## src/rtl/mandel_sched_pkg.sv

```systemverilog
// rtl/mandel_sched_pkg.sv - shared types and widths for the Mandelbrot pipe scheduler
package mandel_sched_pkg;

  localparam int COORD_W = 16;
  localparam int DIV_W   = 8;
  localparam int TAG_W   = 19;

  typedef enum logic [1:0] {
    ST_IDLE,
    ST_RUN,
    ST_DRAIN
  } state_t;

  typedef struct packed {
    logic             valid;
    logic             done;
    logic [TAG_W-1:0] tag;
  } slot_t;

endpackage

```

## src/rtl/sched_tag_ring.sv

```systemverilog
// rtl/sched_tag_ring.sv - slot ownership ring that shifts in lockstep with diverge_pipe
module sched_tag_ring
  import mandel_sched_pkg::*;
#(
  parameter int DEPTH = 8
) (
  input  logic  Clk,
  input  logic  Rst,
  input  logic  stage,
  input  slot_t wr_slot,
  output slot_t head,
  output logic  any_valid
);

  slot_t ring_q [DEPTH];
  slot_t ring_d [DEPTH];

  always_comb begin
    for (int i = 0; i < DEPTH; i++) ring_d[i] = ring_q[i];
    if (stage) begin
      ring_d[0] = wr_slot;
      for (int i = 1; i < DEPTH; i++) ring_d[i] = ring_q[i-1];
    end
  end

  always_ff @(posedge Clk or posedge Rst) begin
    if (Rst) begin
      for (int i = 0; i < DEPTH; i++) ring_q[i] <= '0;
    end else begin
      for (int i = 0; i < DEPTH; i++) ring_q[i] <= ring_d[i];
    end
  end

  // The oldest entry lines up with the pipe's output registers.
  assign head = ring_q[DEPTH-1];

  always_comb begin
    any_valid = 1'b0;
    for (int i = 0; i < DEPTH; i++) any_valid = any_valid | ring_q[i].valid;
  end

endmodule

```

## src/rtl/mandel_pipe_sched.sv

```systemverilog
// rtl/mandel_pipe_sched.sv - keeps diverge_pipe full, recirculates live points, retires escapes
// Optional counters: MANDEL_SCHED_STATS_EN
module mandel_pipe_sched
  import mandel_sched_pkg::*;
#(
  parameter int PIPE_DEPTH = 8,
  parameter int MAX_ITER   = 255
) (
  input  logic               Clk,
  input  logic               Rst,
  input  logic               start,
  input  logic               pix_valid,
  output logic               pix_ready,
  input  logic [COORD_W-1:0] pix_c1,
  input  logic [COORD_W-1:0] pix_c2,
  input  logic [TAG_W-1:0]   pix_tag,
  input  logic               pix_last,
  output logic [COORD_W-1:0] x,
  output logic [COORD_W-1:0] y,
  output logic [COORD_W-1:0] c1,
  output logic [COORD_W-1:0] c2,
  output logic [DIV_W-1:0]   div,
  output logic               no_op,
  output logic               stage,
  input  logic [COORD_W-1:0] newX,
  input  logic [COORD_W-1:0] newY,
  input  logic [COORD_W-1:0] newC1,
  input  logic [COORD_W-1:0] newC2,
  input  logic [DIV_W-1:0]   newDiv,
  input  logic               new_no_op,
  output logic               res_valid,
  input  logic               res_ready,
  output logic [TAG_W-1:0]   res_tag,
  output logic [DIV_W-1:0]   res_div,
  output logic               busy,
  output logic               frame_done
`ifdef MANDEL_SCHED_STATS_EN
  ,
  output logic [31:0]        stat_retired,
  output logic [31:0]        stat_occ
`endif
);

  localparam logic [DIV_W-1:0] MAX_DIV = DIV_W'(MAX_ITER);

  state_t state_q, state_d;
  slot_t  head, wr_slot;
  logic   any_valid, head_done, retire, slot_free, accept;

  sched_tag_ring #(.DEPTH(PIPE_DEPTH)) u_ring (
    .Clk       (Clk),
    .Rst       (Rst),
    .stage     (stage),
    .wr_slot   (wr_slot),
    .head      (head),
    .any_valid (any_valid)
  );

  // An entry with done=0 was issued with no_op=0, so new_no_op here means a real escape.
  assign head_done = head.valid && (head.done || new_no_op || (newDiv >= MAX_DIV));
  assign retire    = head_done && res_ready;
  assign slot_free = !head.valid || retire;
  assign pix_ready = (state_q == ST_RUN) && slot_free;
  assign accept    = pix_ready && pix_valid;

  assign res_valid = head_done;
  assign res_tag   = head.tag;
  assign res_div   = (newDiv >= MAX_DIV) ? MAX_DIV : newDiv;
  assign busy      = (state_q != ST_IDLE);
  assign stage     = busy;

  always_comb begin
    x       = '0;
    y       = '0;
    c1      = '0;
    c2      = '0;
    div     = '0;
    no_op   = 1'b1;
    wr_slot = '0;
    if (head.valid && !head_done) begin
      x = newX; y = newY; c1 = newC1; c2 = newC2; div = newDiv;
      no_op         = 1'b0;
      wr_slot.valid = 1'b1;
      wr_slot.tag   = head.tag;
    end else if (head_done && !res_ready) begin
      // Frozen lap: the point comes back to the head one pipe depth later.
      x = newX; y = newY; c1 = newC1; c2 = newC2; div = res_div;
      wr_slot.valid = 1'b1;
      wr_slot.done  = 1'b1;
      wr_slot.tag   = head.tag;
    end else if (accept) begin
      c1            = pix_c1;
      c2            = pix_c2;
      no_op         = 1'b0;
      wr_slot.valid = 1'b1;
      wr_slot.tag   = pix_tag;
    end
  end

  always_comb begin
    state_d    = state_q;
    frame_done = 1'b0;
    case (state_q)
      ST_IDLE:  if (start) state_d = ST_RUN;
      ST_RUN:   if (accept && pix_last) state_d = ST_DRAIN;
      ST_DRAIN: if (!any_valid) begin
        state_d    = ST_IDLE;
        frame_done = 1'b1;
      end
      default:  state_d = ST_IDLE;
    endcase
  end

  always_ff @(posedge Clk or posedge Rst) begin
    if (Rst) state_q <= ST_IDLE;
    else     state_q <= state_d;
  end

`ifdef MANDEL_SCHED_STATS_EN
  logic [31:0] stat_retired_q, stat_retired_d, stat_occ_q, stat_occ_d;

  always_comb begin
    stat_retired_d = stat_retired_q;
    stat_occ_d     = stat_occ_q;
    if (state_q == ST_IDLE && start) begin
      stat_retired_d = '0;
      stat_occ_d     = '0;
    end else begin
      if (retire)     stat_retired_d = stat_retired_q + 32'd1;
      if (head.valid) stat_occ_d     = stat_occ_q + 32'd1;
    end
  end

  always_ff @(posedge Clk or posedge Rst) begin
    if (Rst) begin
      stat_retired_q <= '0;
      stat_occ_q     <= '0;
    end else begin
      stat_retired_q <= stat_retired_d;
      stat_occ_q     <= stat_occ_d;
    end
  end

  assign stat_retired = stat_retired_q;
  assign stat_occ     = stat_occ_q;
`endif

endmodule
```

## config.mk

```make
export PLATFORM = asap7
export DESIGN_NAME = mandel_pipe_sched
export DESIGN_NICKNAME = d
export VERILOG_FILES = /design/src/rtl/mandel_sched_pkg.sv /design/src/rtl/sched_tag_ring.sv /design/src/rtl/mandel_pipe_sched.sv
export SDC_FILE = /design/constraint.sdc
export NUM_CORES = 1
export LEC_CHECK = 0
export ABC_AREA = 1
export BUFFER_PORTS_ARGS = -buffer_cell BUFx2_ASAP7_75t_R
export CORE_MARGIN = 2
export CORE_UTILIZATION = 45
export CORNER = BC
export CTS_CLUSTER_DIAMETER = 50
export CTS_CLUSTER_SIZE = 30
export DETAILED_ROUTE_END_ITERATION = 6
export HOLD_SLACK_MARGIN = 5.0
export PLACE_DENSITY = 0.72
export SETUP_SLACK_MARGIN = 50.0
export SYNTH_ARGS = -nofsm -noshare
export SYNTH_HDL_FRONTEND = slang
export SYNTH_HIERARCHICAL = 1
export SYNTH_MINIMUM_KEEP_SIZE = 0
export SYNTH_SLANG_ARGS = --single-unit
```

## constraint.sdc

```tcl
# times in ps, capacitances in fF
create_clock -name Clk -period 390 [get_ports Clk]
set_clock_uncertainty 15 [all_clocks]
set_input_delay 78 -clock Clk [delete_from_list [all_inputs] [get_ports Clk]]
set_output_delay 78 -clock Clk [all_outputs]
set_load 10 [all_outputs]
```

==> impl_table.tex, run 1 <==
\begin{tabular}{lr}
\hline
Metric & Value \\
\hline
\multicolumn{2}{l}{\textbf{Drt}} \\
Total M4 wirelength after detailed routing & 391 µm \\
DRT M2 WL & 1178 µm \\
Remaining DRCs & 0 \\
Mean number of vias per cell & 6.038 \\
Wirelength per Cell & 1.914 µm \\
M3 Wirelength & 1309 µm \\
Number of antenna-violating nets in the routed design & 0 \\
Number of iterations in the first detailed-routing pass & 4 \\
Post-Route WL & 3043 µm \\
Initial detailed-routing violation count & 234 \\
Count of vias placed by the detailed router & 9601 \\
\multicolumn{2}{l}{\textbf{Clock tree}} \\
Cell at the root of the clock tree & BUFx4\_ASAP7\_75t\_R \\
Clock tree from TritonCTS & built \\
Clock latency on the worst-skew pair & 64 ps \\
Depth of the CTS H-tree & 4 \\
Clock buffers created by TritonCTS & 17 \\
Bufs on Longest Clock Path & 2 \\
Clock edge transition at the registers on the reported setup and hold paths & 15 ps \\
Count of clock tree sinks & 170 \\
\multicolumn{2}{l}{\textbf{Yosys}} \\
Count of synthesis-stage warnings from yosys & 33 \\
Post-synth cell types & 21 \\
Synthesized area & 136.6 µm² \\
Mean post-synth cell area & 0.1272 µm² \\
Gate Count Post-Synth & 1074 \\
Synthesized flop and latch total & between 150 and 200 \\
Portion of the post-synthesis area used by sequential elements & 47.17\% \\
\multicolumn{2}{l}{\textbf{Cells and area}} \\
Post-Layout Cell Count & roughly 1.6k \\
Signed area change from the synthesized netlist to the final layout & 25.25\% \\
Number of filler instances in the final layout & 1407 \\
Share of layout cells above drive strength 1 & 31.01\% \\
Antenna Diode Count & 0 \\
Post-route cell area & 171.1 µm² \\
Register area & 64.44 µm² \\
Total area of multi-input combinational cells & 51.93 µm² \\
Final-stage net count & 1582 \\
\multicolumn{2}{l}{\textbf{Timing}} \\
Total negative setup slack & 0 ps \\
Min Clock Period, post-route & 354.1 ps \\
Slew at the pin with the worst max-slew slack & 135.4 ps \\
Final setup violating endpoints & 0 \\
Worst slew margin relative to its limit & 57.67\% \\
Maximum clock frequency & around 2.8 GHz \\
Max-slew violation count & 0 \\
RSZ-0062 raised after global routing & true \\
Post-route fraction of the period consumed by the critical path & between 90\% and 100\% \\
Number of endpoints with negative hold slack in the final report & 0 \\
\multicolumn{2}{l}{\textbf{Placement}} \\
Placed Area & $\sim$160 µm² \\
Number of buffers added on ports & between 200 and 250 \\
Routability congestion estimate & 0.5881 \\
Hpwl dp & 2215 µm \\
Placed insts & 1531 \\
\multicolumn{2}{l}{\textbf{Floorplanning}} \\
Die width & 21.42 µm \\
Initial standard-cell utilization of the core & 46.33\% \\
Placeable Area & 294.9 µm² \\
Full die area & 458.9 µm² \\
Die Y & 21.42 µm \\
Number of rows in the core area & 63 \\
Boundary Pins & 235 \\
\multicolumn{2}{l}{\textbf{Global routing}} \\
Largest net degree at the start of global routing & around 70 \\
First-pass GRT wire length & 4651 µm \\
Remaining Overflow, GRT & 0 \\
Number of global-route vias before repair & $\sim$8.6k \\
Total global-route track usage & 7.834\% \\
\multicolumn{2}{l}{\textbf{Run status}} \\
Run status & complete, no violations \\
\multicolumn{2}{l}{\textbf{Setup path}} \\
Setup slack of the most critical reg-to-reg path & 99 ps \\
Destination of the critical timing path & c2[1] \\
R2R Path End & u\_ring/ring\_q[159] \\
Critical path capture point type & output port \\
Number of cells on the worst reg-to-reg path & 13 \\
CP startpoint kind & flop \\
Required time of the critical path & between 200 and 300 ps \\
Launching element of the worst setup path & u\_ring/head[19] \\
Critical R2R Launch & u\_ring/head[20] \\
CP Data Arrival Time & between 200 and 300 ps \\
Max Fanout on Critical Path & 6 \\
Class of the most critical setup path & flop to output port \\
\multicolumn{2}{l}{\textbf{Power and ir drop}} \\
Cell-internal power & roughly 2.3 mW \\
Sequential share of power & between 20\% and 30\% \\
Power density over the cells & 23920 mW/mm² \\
Combinational Power Share & a little under three fifths \\
Sw Ratio & 44.83\% \\
Sw power & 1.835 mW \\
Leakage Power & 86.95 nW \\
Clock power share & 14.1\% \\
Peak ir drop on the vdd network & 7.391 mV \\
\multicolumn{2}{l}{\textbf{Hold path}} \\
Path category of the worst min-delay check & input port to asynchronous set/reset pin \\
\multicolumn{2}{l}{\textbf{Run}} \\
Number of maximum-capacitance violations & 0 \\
\hline
\end{tabular}
power by group through the flow:
stage | logic [mW] | registers (mW) | clock network (mW)
finish | 2.34 | 1.18 | 0.576
global route | 2.43 | 1.19 | 0.602
detailed placement | 2.08 | 1.19 | 0
CTS | 2.30 | 1.18 | 0.583
floorplan | 2.08 | 1.17 | 0
global placement | 2.07 | 1.19 | 0
cell type report:
cell class / count / area share [%]
Tie cell: 170 / 4.346
Clock buffer: 21 / 2.420
Clock inverter: 10 / 0.6817
Timing Repair Buffer: 279 / 15.77
Sequential cell: 170 / 37.66
Tap cell: 126 / 2.147
Multi-Input combinational cell: 557 / 30.35
Inverter: 257 / 6.621
stage by stage:
| stage | utilization [%] | power, mW | worst slack, ps | hold slack, ps |
|---|---|---|---|---|
| 3_3_place_gp | 53.40 | 3.259 | 39.51 | 30.50 |
| 5_1_grt | 58.03 | 4.229 | 26.56 | 11.26 |
| 3_5_place_dp | 53.40 | 3.278 | 35.54 | 31.24 |
| 6_report | 58.03 | 4.092 | 35.89 | 14.34 |
| 4_1_cts | 57.55 | 4.064 | 35.64 | 12.99 |
| 2_1_floorplan | - | 3.250 | 74.34 | 30.04 |
cell usage after synthesis:
cell	count	area, µm²
BUFx6f_ASAP7_75t_R	20	2.916
AND3x1_ASAP7_75t_R	1	0.08748
BUFx3_ASAP7_75t_R	8	0.6998
OAI21x1_ASAP7_75t_R	53	6.182
DFFASRHQNx1_ASAP7_75t_R	170	64.44
NAND2x1_ASAP7_75t_R	35	3.062
OA21x2_ASAP7_75t_R	22	2.245
OR2x2_ASAP7_75t_R	1	0.08748
AO21x2_ASAP7_75t_R	19	1.939
BUFx4f_ASAP7_75t_R	4	0.4666
AND2x2_ASAP7_75t_R	90	7.873
TIEHIx1_ASAP7_75t_R	2	0.08748
AOI21x1_ASAP7_75t_R	2	0.2333
AO21x1_ASAP7_75t_R	128	11.20
BUFx12f_ASAP7_75t_R	7	1.837
BUFx2_ASAP7_75t_R	49	3.572
NOR2x1_ASAP7_75t_R	203	17.76
AO31x2_ASAP7_75t_R	1	0.2333
NAND3x1_ASAP7_75t_R	1	0.1604
INVx1_ASAP7_75t_R	257	11.24
NAND3x2_ASAP7_75t_R	1	0.2916
registers in the layout, summed over array words and instances, names as in the netlist:
register	flops
state_q	2
u_ring/head	21
u_ring/ring_q	147
cells in the final DEF, fill, tap and decap left out, types with 22 or more instances in the layout:
cell                     synthesis  final
BUFx3_ASAP7_75t_R                8     41
AO21x1_ASAP7_75t_R             128    128
TIEHIx1_ASAP7_75t_R              2    170
NAND2x1_ASAP7_75t_R             35     35
BUFx2_ASAP7_75t_R               49    180
OAI21x1_ASAP7_75t_R             53     53
NOR2x1_ASAP7_75t_R             203    197
OA21x2_ASAP7_75t_R              22     22
DFFASRHQNx1_ASAP7_75t_R        170    170
INVx1_ASAP7_75t_R              257    253
BUFx6f_ASAP7_75t_R              20     45
AND2x2_ASAP7_75t_R              90     86
kinds of logic (layout without fill, tap and decap cells):
family                 after synthesis  after routing  share of synthesized area, %
AOI/OAI and AO/OA                  225            225                         16.13
buffers and inverters              345            567                         15.18
DFF                                170            170                         47.17
other                                2            170                       0.06403
and+or+nand+nor                    332            332                         21.46
timing repair:
action | 4_1_cts | 5_1_grt
endpoints found under the setup margin | 74 | 74
pin swaps | 5 | 7
cloned | 12 | 1
hold buffers | 1 | 0
gates resized for setup | 129 | 41
endpoints found under the hold margin | 2 | 0
setup buffers | 13 | 1
routing by layer:
metal	GRT usage, %	part of all wire [%]	up-vias
M1	-	-	3699
M3	13.83	43	637
M7	0	0	-
M4	2.987	13	158
M6	0	0	0
M5	2.886	5.3	2
M2	19.04	39	5105
worst min-delay path by stage:
stage | slack, ps | endpoint | startpoint
final | 14 | state_q[1] | Rst
after global routing | 11 | state_q[0] | Rst
after CTS | 13 | state_q[1] | Rst
after detailed placement | 31 | u_ring/ring_q[121] | u_ring/ring_q[142]
after global placement | 30 | u_ring/ring_q[105] | u_ring/ring_q[126]
after floorplan | 30 | u_ring/ring_q[105] | u_ring/ring_q[126]
critical path, cell delays in order, from the launching register on:
cell	delay, ps
DFFASRHQNx1_ASAP7_75t_R	45
INVx1_ASAP7_75t_R	7
OR2x2_ASAP7_75t_R	17
AOI21x1_ASAP7_75t_R	12
AOI21x1_ASAP7_75t_R	11
BUFx6f_ASAP7_75t_R	18
OAI21x1_ASAP7_75t_R	8
BUFx6f_ASAP7_75t_R	18
BUFx6f_ASAP7_75t_R	17
OAI21x1_ASAP7_75t_R	9
INVx1_ASAP7_75t_R	10
BUFx6f_ASAP7_75t_R	17
Power figures use the tool's default switching activity.
==> run 2: changes to the inputs <==
--- a/config.mk
+++ b/config.mk
@@ -15,7 +15,7 @@
 export DETAILED_ROUTE_END_ITERATION = 6
 export HOLD_SLACK_MARGIN = 5.0
 export PLACE_DENSITY = 0.72
-export SETUP_SLACK_MARGIN = 50.0
+export SETUP_SLACK_MARGIN = 15.0
 export SYNTH_ARGS = -nofsm -noshare
 export SYNTH_HDL_FRONTEND = slang
 export SYNTH_HIERARCHICAL = 1
==> constraint.sdc (replaced) <==
# times in ps, capacitances in fF
create_clock -name Clk -period 320 [get_ports Clk]
set_clock_uncertainty 15 [all_clocks]
set_input_delay 64 -clock Clk [delete_from_list [all_inputs] [get_ports Clk]]
set_output_delay 64 -clock Clk [all_outputs]
set_load 10 [all_outputs]
==> impl_table.tex, run 2 (synthesis results as in run 1) <==
\begin{tabular}{lr}
\hline
Metric & Value \\
\hline
\multicolumn{2}{l}{\textbf{Clock tree}} \\
Depth of the CTS H-tree & 4 (unchanged) \\
Clock tree from TritonCTS & built \\
Clock edge transition at the registers on the reported setup and hold paths & 13 ps (-2 ps) \\
Clock buffers created by TritonCTS & 17 (unchanged) \\
Bufs on Longest Clock Path & 2 (unchanged) \\
Count of clock tree sinks & 170 (unchanged) \\
Cell at the root of the clock tree & BUFx4\_ASAP7\_75t\_R \\
Clock latency on the worst-skew pair & 64 ps (about the same) \\
\multicolumn{2}{l}{\textbf{Drt}} \\
Post-Route WL & 3058 µm (+0.49\%) \\
Initial detailed-routing violation count & 250 (+6.8\%) \\
Wirelength per Cell & 1.914 µm (about the same) \\
Number of antenna-violating nets in the routed design & 0 (unchanged) \\
Count of vias placed by the detailed router & 9473 (-1.3\%) \\
Mean number of vias per cell & 5.928 (-1.8\%) \\
Number of iterations in the first detailed-routing pass & 4 (unchanged) \\
Remaining DRCs & 0 (unchanged) \\
\multicolumn{2}{l}{\textbf{Floorplanning}} \\
Initial standard-cell utilization of the core & 46.33\% (unchanged) \\
Placeable Area & 294.9 µm² (unchanged) \\
Die width & 21.42 µm (unchanged) \\
Number of rows in the core area & 63 (unchanged) \\
Full die area & 458.9 µm² (unchanged) \\
Die Y & 21.42 µm (unchanged) \\
Boundary Pins & 235 (unchanged) \\
\multicolumn{2}{l}{\textbf{Placement}} \\
Hpwl dp & 2290 µm (+3.4\%) \\
Routability congestion estimate & 0.6130 (+4.2\%) \\
Placed insts & 1538 (+0.46\%) \\
Number of buffers added on ports & 234 (unchanged) \\
Placed Area & 158.8 µm² (+0.83\%) \\
DP Worst Slack & 3.151 ps (-32.39 ps) \\
\multicolumn{2}{l}{\textbf{Setup path}} \\
Class of the most critical setup path & flop to output port \\
Required time of the critical path & 241 ps (-56 ps) \\
Max Fanout on Critical Path & 23 (+17) \\
CP startpoint kind & flop \\
Number of cells on the worst reg-to-reg path & 12 (-1) \\
CP Data Arrival Time & 257 ps (-4 ps) \\
Launching element of the worst setup path & u\_ring/head[19] \\
R2R Path End & u\_ring/ring\_q[155] \\
Critical path capture point type & output port \\
Critical R2R Launch & u\_ring/head[19] \\
Setup slack of the most critical reg-to-reg path & 48 ps (-51 ps) \\
Destination of the critical timing path & c2[0] \\
\multicolumn{2}{l}{\textbf{Power and ir drop}} \\
Overall power of the completed layout & 5.006 mW (+22\%) \\
Peak ir drop on the vdd network & 13.16 mV (+78\%) \\
Leakage Power & 88.67 nW (+2.0\%) \\
Power density over the cells & 28920 mW/mm² (+21\%) \\
\multicolumn{2}{l}{\textbf{Cells and area}} \\
Most common cell after layout, fill and taps aside & INVx1\_ASAP7\_75t\_R \\
Core utilization of the finished layout & 58.71\% (+0.67 points) \\
Commonest cells after routing, fill and taps aside & INVx1\_ASAP7\_75t\_R, NOR2x1\_ASAP7\_75t\_R, DFFASRHQNx1\_ASAP7\_75t\_R, TIEHIx1\_ASAP7\_75t\_R, BUFx2\_ASAP7\_75t\_R \\
Share of layout cells above drive strength 1 & 31.11\% (+0.10 points) \\
Max FFs per register & 147 (unchanged) \\
Final-stage net count & 1589 (+0.44\%) \\
Antenna Diode Count & 0 (unchanged) \\
Register with the highest flop count & u\_ring/ring\_q \\
Post-route cell area & 173.1 µm² (+1.2\%) \\
Signed area change from the synthesized netlist to the final layout & 26.70\% \\
Post-Layout Cell Count & 1598 (+0.50\%) \\
\multicolumn{2}{l}{\textbf{Run status}} \\
Violations in the final reports & negative setup slack \\
Run status & complete, but fails checks \\
\multicolumn{2}{l}{\textbf{Timing}} \\
Final setup violating endpoints & 73 (+73) \\
Total negative setup slack & -801.0 ps (-801.0 ps) \\
Worst slew margin relative to its limit & 51.34\% (-6.3 points) \\
RSZ-0062 raised after global routing & true \\
Max-slew violation count & 0 (unchanged) \\
Number of endpoints with negative hold slack in the final report & 0 (unchanged) \\
Maximum clock frequency & 2.979 GHz \\
Setup slack of the critical path after layout & -15.66 ps (-51.55 ps) \\
Min Clock Period, post-route & $\sim$340 ps \\
Post-route fraction of the period consumed by the critical path & 104.9\% \\
Slew at the pin with the worst max-slew slack & 155.7 ps (+20.28 ps) \\
Worst-case hold slack & 11.32 ps (-3.021 ps) \\
\multicolumn{2}{l}{\textbf{Global routing}} \\
Total global-route track usage & 7.720\% (-0.11 points) \\
Remaining Overflow, GRT & 0 (unchanged) \\
Largest net degree at the start of global routing & 155 (+120\%) \\
Number of global-route vias before repair & 8450 (-1.8\%) \\
First-pass GRT wire length & 4594 µm (-1.2\%) \\
\multicolumn{2}{l}{\textbf{Run}} \\
Number of maximum-capacitance violations & 0 (unchanged) \\
\multicolumn{2}{l}{\textbf{Hold path}} \\
Path category of the worst min-delay check & input port to asynchronous set/reset pin \\
\hline
\end{tabular}
run 2: timing repair:
action,CTS,global route
setup buffers,9,4
hold buffers,4,0
endpoints found under the hold margin,4,0
gates resized for setup,132,123
pin swaps,3,12
gates cloned,4,7
endpoints found under the setup margin,74,74
run 2: worst max-delay path, stage by stage, from the launching register on:
cell	delay, ps
DFFASRHQNx1_ASAP7_75t_R	43
INVx1_ASAP7_75t_R	8
OR2x2_ASAP7_75t_R	17
AOI21x1_ASAP7_75t_R	12
AOI21x1_ASAP7_75t_R	12
BUFx6f_ASAP7_75t_R	17
BUFx10_ASAP7_75t_R	21
AND2x4_ASAP7_75t_R	20
OAI21x1_ASAP7_75t_R	8
INVx1_ASAP7_75t_R	9
BUFx6f_ASAP7_75t_R	17
run 2: area by class of cell:
cell class	instances	area (µm²)
fillers	1467	121.8
flip-flops and latches	170	64.44
multi-input cells	557	51.99
repair buffers	285	28.75
inverters	257	11.40
tie cells	170	7.436
clock buffers	21	4.082
well taps	126	3.674
clock inverters	11	1.225
repair inverters	1	0.08748
run 2: worst min-delay path by stage:
| stage | end |
|---|---|
| 2_1_floorplan | u_ring/ring_q[105] |
| 3_3_place_gp | u_ring/ring_q[111] |
| 3_5_place_dp | u_ring/ring_q[120] |
| 4_1_cts | state_q[1] |
| 5_1_grt | state_q[1] |
| 6_report | state_q[1] |
run 2: where the power goes:
part | leakage, nW | total (mW) | switching, mW | internal [mW]
Combinational | 65.4 | 2.88 | 1.68 | 1.19
Clock | 4.63 | 0.697 | 0.320 | 0.377
Sequential | 18.6 | 1.43 | 0.230 | 1.20
run 2: layer usage:
| layer | vias up | wire [µm] | track usage (%) |
|---|---|---|---|
| M7 | - | 0 | 0 |
| M6 | 0 | 0 | 0 |
| M5 | 0 | 134 | 2.361 |
| M4 | 157 | 378 | 3.097 |
| M3 | 613 | 1360 | 13.91 |
| M2 | 4989 | 1183 | 18.71 |
| M1 | 3714 | - | - |
